**config.mk**
```make
export PLATFORM = asap7
export DESIGN_NAME = id_ex_control
export DESIGN_NICKNAME = d
export VERILOG_FILES = /design/src/rtl/id_ex_control_pkg.sv /design/src/rtl/id_ex_control_main_decoder.sv /design/src/rtl/id_ex_control.sv
export SDC_FILE = /design/constraint.sdc
export NUM_CORES = 1
export LEC_CHECK = 0
export BUFFER_PORTS_ARGS = -buffer_cell BUFx2_ASAP7_75t_R
export CAP_MARGIN = 20
export CORE_AREA = 1 1 8.4 8.6
export CORNER = WC
export DETAILED_ROUTE_END_ITERATION = 10
export DIE_AREA = 0 0 9.4 9.6
export PLACE_DENSITY = 0.86
export SETUP_SLACK_MARGIN = 40.0
export SYNTH_ARGS = -nofsm -noshare
export SYNTH_HDL_FRONTEND = slang
export SYNTH_SLANG_ARGS = --single-unit
export TNS_END_PERCENT = 10
```
**constraint.sdc**
```tcl
# times in ps, capacitances in fF
create_clock -name clk -period 519 [get_ports clk]
set_input_delay 77.85 -clock clk [delete_from_list [all_inputs] [get_ports clk]]
set_output_delay 77.85 -clock clk [all_outputs]
set_load 5 [all_outputs]
```
**src/rtl/id_ex_control_pkg.sv**
```systemverilog
// rtl/id_ex_control_pkg.sv - opcodes, ALUOp codes and control bundle for the ID/EX stage
package id_ex_control_pkg;

    localparam logic [5:0] OP_RTYPE = 6'b000000;
    localparam logic [5:0] OP_LW    = 6'b100011;
    localparam logic [5:0] OP_SW    = 6'b101011;
    localparam logic [5:0] OP_BEQ   = 6'b000100;
    localparam logic [5:0] OP_BNE   = 6'b000101;
    localparam logic [5:0] OP_ADDI  = 6'b001000;
    localparam logic [5:0] OP_ANDI  = 6'b001100;
    localparam logic [5:0] OP_J     = 6'b000010;

    // Shared with the EX-stage ALU control decoder.
    localparam logic [1:0] ALUOP_ADD   = 2'b00;
    localparam logic [1:0] ALUOP_SUB   = 2'b01;
    localparam logic [1:0] ALUOP_FUNCT = 2'b10;
    localparam logic [1:0] ALUOP_AND   = 2'b11;

    typedef struct packed {
        logic       reg_dst;
        logic       alu_src;
        logic       mem_to_reg;
        logic       reg_write;
        logic       mem_read;
        logic       mem_write;
        logic       branch;
        logic       branch_ne;
        logic       jump;
        logic [1:0] alu_op;
    } ctrl_t;

    localparam ctrl_t CTRL_NOP = '0;

endpackage

```
**src/rtl/id_ex_control_main_decoder.sv**
```systemverilog
// rtl/id_ex_control_main_decoder.sv - combinational opcode to control decode
module main_decoder
    import id_ex_control_pkg::*;
(
    input  logic [5:0] opcode,
    output ctrl_t      ctrl,
    output logic       decode_illegal
);

    always_comb begin
        ctrl           = CTRL_NOP;
        decode_illegal = 1'b0;
        case (opcode)
            OP_RTYPE: begin
                ctrl.reg_dst   = 1'b1;
                ctrl.reg_write = 1'b1;
                ctrl.alu_op    = ALUOP_FUNCT;
            end
            OP_LW: begin
                ctrl.alu_src    = 1'b1;
                ctrl.mem_to_reg = 1'b1;
                ctrl.reg_write  = 1'b1;
                ctrl.mem_read   = 1'b1;
                ctrl.alu_op     = ALUOP_ADD;
            end
            OP_SW: begin
                ctrl.alu_src   = 1'b1;
                ctrl.mem_write = 1'b1;
                ctrl.alu_op    = ALUOP_ADD;
            end
            OP_BEQ: begin
                ctrl.branch = 1'b1;
                ctrl.alu_op = ALUOP_SUB;
            end
            OP_BNE: begin
                ctrl.branch    = 1'b1;
                ctrl.branch_ne = 1'b1;
                ctrl.alu_op    = ALUOP_SUB;
            end
            OP_ADDI: begin
                ctrl.alu_src   = 1'b1;
                ctrl.reg_write = 1'b1;
                ctrl.alu_op    = ALUOP_ADD;
            end
            OP_ANDI: begin
                ctrl.alu_src   = 1'b1;
                ctrl.reg_write = 1'b1;
                ctrl.alu_op    = ALUOP_AND;
            end
            OP_J: begin
                ctrl.jump = 1'b1;
            end
            default: begin
                decode_illegal = 1'b1;
            end
        endcase
    end

endmodule

```
**src/rtl/id_ex_control.sv**
```systemverilog
// rtl/id_ex_control.sv - main control decode and ID/EX control pipeline register
module id_ex_control
    import id_ex_control_pkg::*;
#(
    parameter int CNT_W = 8
) (
    input  logic             clk,
    input  logic             rst_n,
    input  logic [31:0]      id_instr,
    input  logic             id_valid,
    input  logic             stall,
    input  logic             flush,
    input  logic             hold,
    input  logic             clr_illegal,
    output logic             ex_reg_dst,
    output logic             ex_alu_src,
    output logic             ex_mem_to_reg,
    output logic             ex_reg_write,
    output logic             ex_mem_read,
    output logic             ex_mem_write,
    output logic             ex_branch,
    output logic             ex_branch_ne,
    output logic             ex_jump,
    output logic [1:0]       ex_alu_op,
    output logic [5:0]       ex_funct,
    output logic [4:0]       ex_rt,
    output logic [4:0]       ex_rd,
    output logic             ex_valid,
    output logic             illegal_op,
    output logic [CNT_W-1:0] bubble_cnt
);

    ctrl_t dec_ctrl;
    logic  decode_illegal;
    ctrl_t ex_ctrl;
    logic  load;
    logic  unused_rs;

    // rs is forwarded by the register file path, not through this register.
    assign unused_rs = ^id_instr[25:21];

    main_decoder u_main_decoder (
        .opcode         (id_instr[31:26]),
        .ctrl           (dec_ctrl),
        .decode_illegal (decode_illegal)
    );

    assign load = !flush && !hold && !stall;

    always_ff @(posedge clk or negedge rst_n) begin
        if (!rst_n) begin
            ex_ctrl  <= CTRL_NOP;
            ex_valid <= 1'b0;
            ex_funct <= '0;
            ex_rt    <= '0;
            ex_rd    <= '0;
        end else if (flush) begin
            ex_ctrl  <= CTRL_NOP;
            ex_valid <= 1'b0;
        end else if (hold) begin
            ex_ctrl  <= ex_ctrl;
        end else if (stall) begin
            ex_ctrl  <= CTRL_NOP;
            ex_valid <= 1'b0;
        end else begin
            // Illegal or empty slots still advance, but carry no side effects.
            ex_ctrl  <= (id_valid && !decode_illegal) ? dec_ctrl : CTRL_NOP;
            ex_valid <= id_valid;
            ex_funct <= id_instr[5:0];
            ex_rt    <= id_instr[20:16];
            ex_rd    <= id_instr[15:11];
        end
    end

    always_ff @(posedge clk or negedge rst_n) begin
        if (!rst_n) begin
            illegal_op <= 1'b0;
        end else if (load && id_valid && decode_illegal) begin
            illegal_op <= 1'b1;
        end else if (clr_illegal) begin
            illegal_op <= 1'b0;
        end
    end

    always_ff @(posedge clk or negedge rst_n) begin
        if (!rst_n) begin
            bubble_cnt <= '0;
        end else if (!flush && !hold && stall && (bubble_cnt != {CNT_W{1'b1}})) begin
            bubble_cnt <= bubble_cnt + 1'b1;
        end
    end

    assign ex_reg_dst    = ex_ctrl.reg_dst;
    assign ex_alu_src    = ex_ctrl.alu_src;
    assign ex_mem_to_reg = ex_ctrl.mem_to_reg;
    assign ex_reg_write  = ex_ctrl.reg_write;
    assign ex_mem_read   = ex_ctrl.mem_read;
    assign ex_mem_write  = ex_ctrl.mem_write;
    assign ex_branch     = ex_ctrl.branch;
    assign ex_branch_ne  = ex_ctrl.branch_ne;
    assign ex_jump       = ex_ctrl.jump;
    assign ex_alu_op     = ex_ctrl.alu_op;

endmodule
```
Word level (Yosys, flattened, before mapping)
Cells that the tools add are included.
Word-level totals
  flip-flop bits (word level): 37
  bits of input ports: 39
  output and inout port bits: 37
  word-level logic and storage cells: 65
Cells by class
  add/sub/neg operators: 1
  equal/unequal tests: 9
  muxes and demuxes: 19
  bitwise gates (word level): 3
  reductions and logical operators: 17
Operators with widths (number)
  11-bit two-way mux: 4
  1-bit two-way mux: 14
  6-bit by 3-bit == test with 1-bit output, second input constant: 2
  6-bit by 4-bit == test with 1-bit output, second input constant: 2
  6-bit == test, second input constant: 2
  8-bit by 1-bit adder with 8-bit output, second input constant: 1
  8-bit inequality test, second input constant: 1
  4-bit OR reduction: 2
  8-bit OR reduction: 1
  1-bit logical AND: 7
  6-bit by 2-bit == test with 1-bit output, second input constant: 1
  6-bit zero test: 1
  2-bit case mux with 3 select lines: 1
  1-bit zero test: 3
  1-bit NOT: 3
  3-bit AND reduction: 1
  2-bit inequality test, second input constant: 1
  2-bit nonzero test: 1
  2-bit OR reduction: 1

Depth between registers and ports, before layout
Gate-level depths: netlist (run 1).
  depth after elaboration: 7
  gate-level depth with buffers: 5
  gate-level depth less buffers: 4

Cells and area by module
Synthesis (run 1) repeated with hierarchy kept, for this count alone.
Unflattened totals
  cell total of the unflattened synthesis: 213
  area, all modules: 28.329 µm²
By module, submodules not included
  id_ex_control: times used 1, cells an instance 175, area an instance 24.684 µm², sequential area each 14.026 µm²
  main_decoder: times used 1, cells an instance 38, area an instance 3.645 µm², sequential area each 0.000 µm²

Worst setup path after synthesis (run 1)
Ideal clock, no wire load.
  kind: reg-to-reg
  from: register bubble_cnt[0]
  to: register bubble_cnt[7]
  setup time: 38.3 ps
  arrival: 343.9 ps
  data required time: 480.7 ps
  path slack: 136.8 ps
  stages on the path, launching flop included: 5
  buffers on the path: 0
  period minus slack after synthesis: 382.2 ps
  cells stage by stage: DFFASRHQNx1 OR5x1 OR4x1 OR3x1 NAND2x1
Between the ends
  word-level cells in the longest chain between the ends: 2
  elaborated cells between the ends (all ways): 3
  those cells by class: add/sub (1); eq/ne (1); reduce/logical (1)
Ends and longest elaborated chain
  start: declaration: RTL line id_ex_control.sv:30  | output logic [CNT_W-1:0] bubble_cnt
  start signal: assignment: RTL line id_ex_control.sv:89  | bubble_cnt <= bubble_cnt + 1'b1;
  branches (longest 2 deep; another with 8-bit by 1-bit adder with 8-bit output)
Parallel ways; which one is timed is not known.
A chain may end at the register's enable or synchronous reset.

Final worst setup path (run 1)
Same ends and word-level chain as after synthesis.

==> results by group, run 1 <==
Routing
  • DR WL/cell: 1.52 µm
  • Iter 0 DRT Violations: 54
  • DR vias: between 1500 and 2000
  • 1st-pass router iterations: 3
  • Wire length on M4: 58 µm
  • Final wirelength: between 500 and 600 µm
  • Routed Antenna Nets: 0
  • WL M2: between 150 and 200 µm
  • DRC Markers: 0
  • DR WL M3: 246 µm
  • Vias per Instance: ~6

Timing
  • RSZ-0062 raised after global routing: false
  • Tcrit/Tclk final: 77.3%
  • Hold Fails Final Rpt: 0
  • Finish-stage setup viols: 0
  • Max Freq: between 2000 and 2500 MHz
  • Sum Neg Setup Slack: 0 ps
  • Max Transition Viols Final: 0
  • Min cycle time layout: about 400 ps
  • Least-Margin Pin Slew: around 240 ps
  • Clock skew: between 8 and 9 ps
  • Slew HR: 24.8%

Layout
  • Most frequent cells in the layout: BUFx2 (71), INVx1 (43), DFFASRHQNx1 (36), TIEHIx1 (36), AND2x2 (19)
  • Fillers: approximately 290
  • Number of diodes: 0
  • Util after Layout: 64.3%
  • Top flop regs: bubble_cnt: 8 flops, ex_funct: 6 flops
  • Post-route cell area: ~34 µm²
  • Syn-to-layout area delta: 30.9%
  • Nets@finish: roughly 320
  • Commonest non-fill, non-tap cell in the layout: BUFx2
  • Share of layout cells above drive strength 1: between 30% and 40%
  • Reg with most FFs: bubble_cnt
  • Max reg flops: 8

Placed design
  • Detailed Place HPWL: slightly above 400 µm
  • I/O Buffers: 65
  • Placed inst area: between 30 and 40 µm²
  • Routability cong.: 0.540

Floorplan
  • Ports: 76
  • Die height: roughly 9.6 µm
  • Core area: 53.5 µm²
  • Die X: around 9.4 µm
  • Num rows: 27
  • Initial Utilization: approximately 49%
  • Area of the die: ~90 µm²

Setup path
  • CP Capture Type: flip-flop
  • Largest stage delay, worst path: between 100 and 150 ps
  • Critical-path cell list: OR5x1 > OR4x1 > OR3x1 > NAND2x1
  • Worst path top cell family by delay: simple AND/OR/NAND/NOR gates
  • Slowest stage cell on the critical path: DFFASRHQNx1
  • Buf+Inv Stages, Crit Path: 0
  • Crit Path Max Fanout: 7
  • Type of origin of the critical path: flip-flop
  • Critical path class: flip-flop to flip-flop
  • Arrival time worst endpoint: ~450 ps
  • Crit path required time: around 570 ps

GRT
  • Gr usage total: about 7.3%
  • First-pass GRT wire length: ~830 µm
  • Vias in the first global route: just under 2000
  • Grt total ovfl: 0
  • Largest net degree at the start of global routing: 37

Clocking
  • Clock buffer count from CTS: 5
  • CTS Buffer Depth: 2
  • Skew-Pair Late Insertion Delay: about 77 ps
  • TritonCTS Sinks: 36
  • TritonCTS clock tree: built
  • CTS HTree Levels: 2
  • Clk slew on worst S/H paths: just over 50 ps
  • CTS root buf: BUFx2

Synthesis
  • Seq/Total Area, Yosys: about half
  • Flop and latch count out of synthesis: 36
  • Avg Cell Area, Syn: about 0.14 µm²
  • Largest area contributor in the netlist: DFFASRHQNx1
  • Yosys warning count: 1
  • Number of distinct library cells after synthesis: 24
  • Post-Syn Area: 26.3 µm²
  • Top_reg_cell synth: DFFASRHQNx1
  • Synth Instances: roughly 180
  • Synth area leaders: DFFASRHQNx1 (52%), INVx1 (7.2%), AND2x2 (6.3%), AO21x1 (5.7%), OR5x1 (2.7%)
  • Synth top area share: 51.9%
  • Ys async rst share: between 90% and 100%

Flow run
  • MaxCap Viol Count: 0

Hold path
  • Hold crit path type: input port to flip-flop

Outcome
  • Status: completed

Pwr
  • Worst vdd ir: between 0.001 and 0.0015 V
  • Leak pwr: 333 nW
  • Cell Pwr Density: slightly below 5000 mW/mm²
-- layer usage --
layer | GRT usage, % | vias to the layer above | share of wire, %
M2 | 13.8 | 1067 | 34
M4 | 3.10 | 37 | 11
M6 | 0 | 0 | 0
M3 | 15.0 | 119 | 48
M7 | 0 | - | 0
M1 | - | 758 | -
M5 | 3.89 | 0 | 7.4
-- final cells by class --
type / count / area (µm²) / area share, %
well taps: 54 / 1.57 / 4.58
inverters: 43 / 1.88 / 5.47
clock inverters: 1 / 0.0729 / 0.212
repair buffers: 66 / 4.81 / 14.0
multi-input cells: 96 / 10.1 / 29.4
clock buffers: 7 / 0.714 / 2.08
tie cells: 36 / 1.57 / 4.58
flip-flops and latches: 36 / 13.6 / 39.7
-- synthesized netlist by cell type (3+ instances only) --
master	instances
AND2x2	19
NAND2x1	4
AO21x1	17
OR5x1	6
INVx1	43
OAI22x1	3
NOR2x1	7
OR3x1	7
OR4x1	5
AO32x1	5
XNOR2x2	3
OAI21x1	5
BUFx2	8
DFFASRHQNx1	36
-- worst paths after layout --
check / end / cells after the start / slack [ps] / startpoint
worst max-delay path: bubble_cnt[7]$_DFFE_PN0P_ / 4 / 118 / bubble_cnt[0]$_DFFE_PN0P_
worst min-delay path: illegal_op$_DFFE_PN0P_ / 3 / 26 / clr_illegal
worst max register to register: bubble_cnt[7]$_DFFE_PN0P_ / 4 / 118 / bubble_cnt[0]$_DFFE_PN0P_
worst min register to register: ex_jump$_DFFE_PN0P_ / 1 / 82 / ex_jump$_DFFE_PN0P_
max in group asynchronous: illegal_op$_DFFE_PN0P_ / 1 / 420 / rst_n
min in group asynchronous: ex_valid$_DFFE_PN0P_ / 1 / 36 / rst_n
-- repair_timing --
item / CTS / global route
gates resized for setup: 0 / 0
hold endpoints to repair: 1 / 0
setup endpoints to repair: 0 / 0
setup buffers: 0 / 0
hold buffers: 1 / 0
-- metrics by stage --
step	worst slack (ps)	cells	power, W	hold WS [ps]
final	118	339	0.000170	25.7
after global routing	108	339	0.000176	18.4
after global placement	125	330	0.000132	82.3
after floorplan	137	219	0.000114	49.6
after CTS	120	339	0.000172	22.4
after detailed placement	121	330	0.000133	83.1
-- cells by family after synthesis --
group	synth area share [%]
AND/OR/NAND/NOR	20.0
buffers and inverters	9.37
AO/OA/AOI/OAI	16.7
flip-flops	51.9
XOR/XNOR	1.83
other	0.166
-- report_power, final --
| group | internal [W] | switching, W | leakage, nW | total (W) |
|---|---|---|---|---|
| clock network | 0.0000184 | 0.0000201 | 12.4 | 0.0000386 |
| logic | 0.0000236 | 0.0000380 | 241 | 0.0000619 |
| registers | 0.0000622 | 0.00000721 | 79.5 | 0.0000695 |
| total | 0.000104 | 0.0000654 | 333 | 0.000170 |
-- tightest hold or removal path, cell delays in order --
cell	delay, ps
BUFx2	19
BUFx2	24
OAI22x1	11
Note: power is estimated with default switching activity, not from simulation.
==> run 2, diff against run 1 <==
- clock period: 519 -> 395 ps (I/O delays scaled with it)
==> run 2 against run 1 <==
Against the previous run:
- final cell count rose by 2.4%
- clock skew fell by 2.2 ps
- critical endpoint unchanged
- critical path type unchanged
- critical path depth did not move
==> results by group, run 2 (synthesis gave the netlist of run 1 again) <==
Setup path
  • Type of origin of the critical path: flip-flop
  • Slowest stage cell on the critical path: DFFASRHQNx1
  • Arrival time worst endpoint: 417 ps (-36 ps)
  • Critical-path cell list: OR5x1 > OR4x1 > OR3x1 > NAND2x1
  • Crit path required time: 443 ps (-128 ps)
  • Buf+Inv Stages, Crit Path: 0 (unchanged)
  • Crit Path Max Fanout: 5 (-2)
  • Worst path top cell family by delay: simple AND/OR/NAND/NOR gates
  • CP Capture Type: flip-flop
  • Critical path class: flip-flop to flip-flop
  • Largest stage delay, worst path: 100 ps (-34 ps)

Pwr
  • Leak pwr: 343 nW (+3.0%)
  • Tot Pwr: 0.000229 W (+35%)
  • Cell Pwr Density: 6540 mW/mm² (+32%)
  • Worst vdd ir: 0.00159 V (+6.3%)

GRT
  • Gr usage total: 7.63% (+0.35 points)
  • Vias in the first global route: 1992 (+1.9%)
  • First-pass GRT wire length: 873 µm (+4.7%)
  • Largest net degree at the start of global routing: 37 (unchanged)
  • Grt total ovfl: 0 (unchanged)

Timing
  • Hold Fails Final Rpt: 0 (unchanged)
  • Slew HR: 26.4% (+1.6 points)
  • Finish-stage setup viols: 0 (unchanged)
  • Least-Margin Pin Slew: 235 ps (-5.27 ps)
  • Max Freq: 2710 MHz (+8.6%)
  • Tcrit/Tclk final: 93.5% (+16 points)
  • Sum Neg Setup Slack: 0 ps (unchanged)
  • Min cycle time layout: 369 ps (-31.9 ps)
  • RSZ-0062 raised after global routing: true
  • Fin worst setup slack: 25.7 ps (-92.1 ps)
  • Clock skew: 6.14 ps (-2.17 ps)
  • Max Transition Viols Final: 0 (unchanged)

Clocking
  • Clk slew on worst S/H paths: 48 ps (-2 ps)
  • Clock buffer count from CTS: 5 (unchanged)
  • CTS-repair resized insts: 0 (unchanged)
  • CTS Buffer Depth: 2 (unchanged)
  • CTS HTree Levels: 2 (unchanged)
  • Skew-Pair Late Insertion Delay: 77 ps (about the same)
  • TritonCTS clock tree: built
  • TritonCTS Sinks: 36 (unchanged)
  • CTS root buf: BUFx2

Floorplan
  • Area of the die: 90.2 µm² (unchanged)
  • Core area: 53.5 µm² (unchanged)
  • Ports: 76 (unchanged)
  • Die height: 9.60 µm (unchanged)
  • Die X: 9.40 µm (unchanged)
  • Num rows: 27 (unchanged)
  • Initial Utilization: 49.1% (unchanged)

Layout
  • Max reg flops: 8 (unchanged)
  • Fillers: 296 (+2.8%)
  • Post-route cell area: 35.0 µm² (+1.7%)
  • Most frequent cells in the layout: BUFx2 (80), INVx1 (43), DFFASRHQNx1 (36), TIEHIx1 (36), AND2x2 (19)
  • Syn-to-layout area delta: 33.1%
  • Share of layout cells above drive strength 1: 37.9% (+1.7 points)
  • Commonest non-fill, non-tap cell in the layout: BUFx2
  • Number of diodes: 0 (unchanged)
  • Reg with most FFs: bubble_cnt
  • Top flop regs: bubble_cnt: 8 flops, ex_funct: 6 flops
  • Nets@finish: 332 (+2.8%)

Routing
  • DR vias: 2024 (+2.2%)
  • Final wirelength: 523 µm (+1.4%)
  • DRC Markers: 0 (unchanged)
  • Routed Antenna Nets: 0 (unchanged)
  • Iter 0 DRT Violations: 25 (-54%)
  • Vias per Instance: 5.83 (-0.18%)
  • 1st-pass router iterations: 3 (unchanged)
  • DR WL/cell: 1.51 µm (-0.98%)

Placed design
  • I/O Buffers: 65 (unchanged)
  • Pre-CTS setup slack: 22.1 ps (-98.6 ps)
  • Placed inst area: 34.1 µm² (+1.5%)
  • Detailed Place HPWL: 405 µm (-1.8%)
  • Routability cong.: 0.522 (-3.3%)

Outcome
  • Status: completed

Hold path
  • Hold crit path type: input port to flip-flop

Flow run
  • MaxCap Viol Count: 0 (unchanged)
run 2: cell types whose count changed in the layout (fill, tap and decap cells not counted):
cell | previous run | this run
BUFx2 | 71 | 80
INVx3 | 1 | 0
run 2: power by group:
group,internal [W],switching (W)
sequential,0.0000818,0.00000562
combinational,0.0000359,0.0000559
clock,0.0000234,0.0000260
total,0.000141,0.0000875
run 2: timing repair:
item                                    in CTS  in global routing
endpoints found under the hold margin        1                  1
cloned                                       0                  0
hold buffers                                 1                  1
endpoints found under the setup margin       4                  8
setup buffers                                1                  0
pin swaps                                    1                  0
run 2: final cells by class:
class,count,area [µm²],share of cell area (%)
Clock buffer,7,0.714,2.04
Inverter,43,1.88,5.38
Multi-Input combinational cell,96,10.1,29.0
Sequential cell,36,13.6,39.0
Tap cell,54,1.57,4.50
Tie cell,36,1.57,4.50
Timing Repair Buffer,75,5.47,15.6
run 2: worst min-delay path, stage by stage:
cell	delay, ps
BUFx2	30
INVx1	20
OAI22x1	14
run 2: final timing paths:
path,cells past startpoint,startpoint,slack (ps),endpoint
setup reg to reg,4,bubble_cnt[4]$_DFFE_PN0P_,26,bubble_cnt[7]$_DFFE_PN0P_
max in group asynchronous,1,rst_n,320,ex_branch$_DFFE_PN0P_
setup / recovery,4,bubble_cnt[4]$_DFFE_PN0P_,26,bubble_cnt[7]$_DFFE_PN0P_
hold reg to reg,1,ex_mem_write$_DFFE_PN0P_,82,ex_mem_write$_DFFE_PN0P_
hold / removal,3,id_instr[26],16,ex_branch_ne$_DFFE_PN0P_
min in group asynchronous,1,rst_n,21,bubble_cnt[1]$_DFFE_PN0P_
run 2: per-stage QoR:
step,std cells,utilization [%],hold WS (ps)
6_report,347,65.4,16.2
5_1_grt,347,65.4,10.9
3_5_place_dp,337,63.6,73.9
3_3_place_gp,337,63.6,73.3
2_1_floorplan,219,-,31.0
4_1_cts,346,65.2,4.26
run 2: metal layers:
layer,GRT usage (%),vias to the layer above,wire length (µm)
M5,3.31,0,31
M3,14.4,142,244
M7,0,-,0
M2,15.8,1071,175
M1,-,775,-
M4,4.20,36,71
M6,0,0,0
==> run 3, diff against run 2 <==
- BUFFER_PORTS_ARGS: -buffer_cell BUFx2_ASAP7_75t_R -> default
- CORE_AREA: 1 1 8.4 8.6 -> 1.2 1.2 8.3 8.5
- DIE_AREA: 0 0 9.4 9.6 -> 0 0 9.5 9.7
- DONT_BUFFER_PORTS: default -> 1
- PLACE_DENSITY: 0.86 -> 0.78
==> run 3 against run 2 <==
Against the previous run:
- utilization rose by 0.41 points
- die area rose by 2.1%
- total power fell by 6.6%
- fmax rose by 0.69%
- register-to-register slack improved by 3 ps
- largest cell class unchanged
- highest routed layer unchanged
==> results by group, run 3 (synthesis gave the netlist of run 1 again) <==
Layout
  • Number of diodes: 0 (unchanged)
  • Share of layout cells above drive strength 1: 30.5% (-7.4 points)
  • Commonest non-fill, non-tap cell in the layout: BUFx2
  • Reg with most FFs: bubble_cnt
  • Post-route cell area: 32.4 µm² (-7.4%)
  • Most frequent cells in the layout: BUFx2 (46), INVx1 (41), DFFASRHQNx1 (36), TIEHIx1 (36), AND2x2 (19)
  • Top flop regs: bubble_cnt: 8 flops, ex_funct: 6 flops
  • Multi-input logic area: 10.1 µm² (unchanged)
  • Syn-to-layout area delta: 23.3%
  • Fillers: 267 (-9.8%)
  • Nets@finish: 297 (-11%)
  • Storage element area: 13.6 µm² (unchanged)
  • Max reg flops: 8 (unchanged)

Clocking
  • CTS Buffer Depth: 2 (unchanged)
  • Clock buffer count from CTS: 5 (unchanged)
  • CTS root buf: BUFx2
  • Skew-Pair Late Insertion Delay: 77 ps (about the same)
  • TritonCTS Sinks: 36 (unchanged)
  • TritonCTS clock tree: built
  • CTS HTree Levels: 2 (unchanged)
  • Clk slew on worst S/H paths: 51 ps (+2 ps)

Setup path
  • CP Capture Type: flip-flop
  • Crit Path Max Fanout: 5 (unchanged)
  • R2R setup slack: 28 ps (+3 ps)
  • Worst path top cell family by delay: simple AND/OR/NAND/NOR gates
  • Crit path required time: 442 ps (about the same)
  • Arrival time worst endpoint: 413 ps (-4 ps)
  • Reg-to-Reg Start: bubble_cnt[0]$_DFFE_PN0P_
  • RR Endpoint: bubble_cnt[7]$_DFFE_PN0P_
  • Buf+Inv Stages, Crit Path: 0 (unchanged)
  • Type of origin of the critical path: flip-flop
  • Critical-path cell list: OR5x1 > OR4x1 > OR3x1 > NAND2x1
  • Critical path class: flip-flop to flip-flop
  • Largest stage delay, worst path: 102 ps (about the same)
  • Slowest stage cell on the critical path: DFFASRHQNx1
  • Reg2reg path depth: 4 (unchanged)

GRT
  • Largest net degree at the start of global routing: 37 (unchanged)
  • Vias in the first global route: 1740 (-13%)
  • Grt total ovfl: 0 (unchanged)
  • Gr usage total: 7.04% (-0.60 points)
  • First-pass GRT wire length: 831 µm (-4.8%)

Timing
  • Min cycle time layout: 367 ps (-2.54 ps)
  • Least-Margin Pin Slew: 241 ps (+5.42 ps)
  • Hold Fails Final Rpt: 0 (unchanged)
  • Finish-stage setup viols: 0 (unchanged)
  • Max Transition Viols Final: 0 (unchanged)
  • Fin worst setup slack: 28.3 ps (+2.54 ps)
  • Tcrit/Tclk final: 92.8% (-0.64 points)
  • Clock skew: 7.77 ps (+1.62 ps)
  • RSZ-0062 raised after global routing: true
  • Slew HR: 24.7% (-1.7 points)
  • Sum Neg Setup Slack: 0 ps (unchanged)
  • Max Freq: 2730 MHz (+0.69%)

Routing
  • Iter 0 DRT Violations: 23 (-8.0%)
  • DRC Markers: 0 (unchanged)
  • DR WL M3: 243 µm (-0.41%)
  • Vias per Instance: 6.30 (+8.0%)
  • Final wirelength: 530 µm (+1.3%)
  • Routed Antenna Nets: 0 (unchanged)
  • DR WL/cell: 1.70 µm (+13%)
  • WL M2: 173 µm (-1.1%)
  • 1st-pass router iterations: 2 (-1)
  • Wire length on M4: 72 µm (+1.4%)
  • DR vias: 1960 (-3.2%)

Hold path
  • Hold crit path type: input port to flip-flop
  • Startpoint of the worst hold path: id_instr[3]
  • WHS Endpoint: ex_funct[3]$_DFFE_PN0P_
  • Hold Path Depth: 2 (-1)

Floorplan
  • Initial Utilization: 53.3% (+4.2 points)
  • Num rows: 26 (-3.7%)
  • Die height: 9.70 µm (+1.0%)
  • Die X: 9.50 µm (+1.1%)
  • Area of the die: 92.2 µm² (+2.1%)
  • Core area: 49.3 µm² (-8.0%)
  • Ports: 76 (unchanged)

Pwr
  • Worst vdd ir: 0.00172 V (+8.4%)
  • Tot Pwr: 0.000214 W (-6.6%)
  • Cell Pwr Density: 6600 mW/mm² (+0.87%)
  • Leak pwr: 294 nW (-14%)

Placed design
  • Detailed Place HPWL: 380 µm (-6.1%)
  • Routability cong.: 0.523 (+0.17%)
  • I/O Buffers: 0 (-100%)
  • Placed inst area: 29.2 µm² (-14%)
  • Pre-CTS setup slack: 24.5 ps (+2.32 ps)

Outcome
  • Status: completed

Flow run
  • MaxCap Viol Count: 0 (unchanged)
==> run 3: cell count changes in the layout (fill, tap and decap cells not counted), sizes merged <==
cell | previous run | this run
BUF | 82 | 47
INV | 43 | 44
==> run 3: timing repair <==
| item | 4_1_cts | 5_1_grt |
|---|---|---|
| setup endpoints to repair | 3 | 8 |
| hold endpoints to repair | 44 | 16 |
| setup buffers | 3 | 2 |
| pin swaps | 2 | 2 |
| resized for setup | 0 | 2 |
| hold buffers | 14 | 15 |
==> run 3: worst register-to-register path, stage delays in order, from the launching register on <==
cell	delay, ps
DFFASRHQNx1	102
OR5x1	82
OR4x1	79
OR3x1	56
NAND2x1	18
==> run 3: metal layers <==
| metal | vias to the layer above | GRT usage [%] | share of wire [%] |
|---|---|---|---|
| M7 | - | 0 | 0 |
| M6 | 0 | 0 | 0 |
| M5 | 0 | 3.55 | 7.5 |
| M4 | 40 | 3.85 | 14 |
| M3 | 166 | 13.2 | 46 |
| M2 | 1048 | 14.2 | 33 |
| M1 | 706 | - | - |
==> run 3: how the worst max path moves through the flow <==
stage | start | slack [ps] | to | depth (start not counted)
detailed placement | bubble_cnt[3]$_DFFE_PN0P_ | 24 | bubble_cnt[7]$_DFFE_PN0P_ | 4
global route | bubble_cnt[0]$_DFFE_PN0P_ | 24 | bubble_cnt[7]$_DFFE_PN0P_ | 4
global placement | bubble_cnt[3]$_DFFE_PN0P_ | 28 | bubble_cnt[7]$_DFFE_PN0P_ | 4
CTS | bubble_cnt[3]$_DFFE_PN0P_ | 29 | bubble_cnt[7]$_DFFE_PN0P_ | 4
floorplan | bubble_cnt[0]$_DFFE_PN0P_ | 16 | bubble_cnt[7]$_DFFE_PN0P_ | 4
finish | bubble_cnt[0]$_DFFE_PN0P_ | 28 | bubble_cnt[7]$_DFFE_PN0P_ | 4
==> run 3: power by group <==
group	switching, W	internal [W]	leakage (nW)	total (W)
registers	0.00000579	0.0000818	79.5	0.0000876
logic	0.0000516	0.0000265	203	0.0000784
clock network	0.0000267	0.0000212	11.0	0.0000479
total	0.0000841	0.000130	294	0.000214
==> run 3: through the flow <==
step           hold slack, ps  util (%)  std cells
2_1_floorplan            31.0         -        219
3_3_place_gp             32.0      59.2        269
3_5_place_dp             32.0      59.2        269
4_1_cts                 0.302      63.2        294
5_1_grt                 0.131      65.8        311
6_report                 6.12      65.8        311
==> run 3: area by class of cell <==
class / instances / share of cell area, %
clock buffers: 7 / 1.98
clock inverters: 1 / 0.225
inverters: 43 / 5.89
multi-input cells: 96 / 31.3
flip-flops and latches: 36 / 42.1
well taps: 52 / 4.68
tie cells: 36 / 4.86
repair buffers: 40 / 9.00
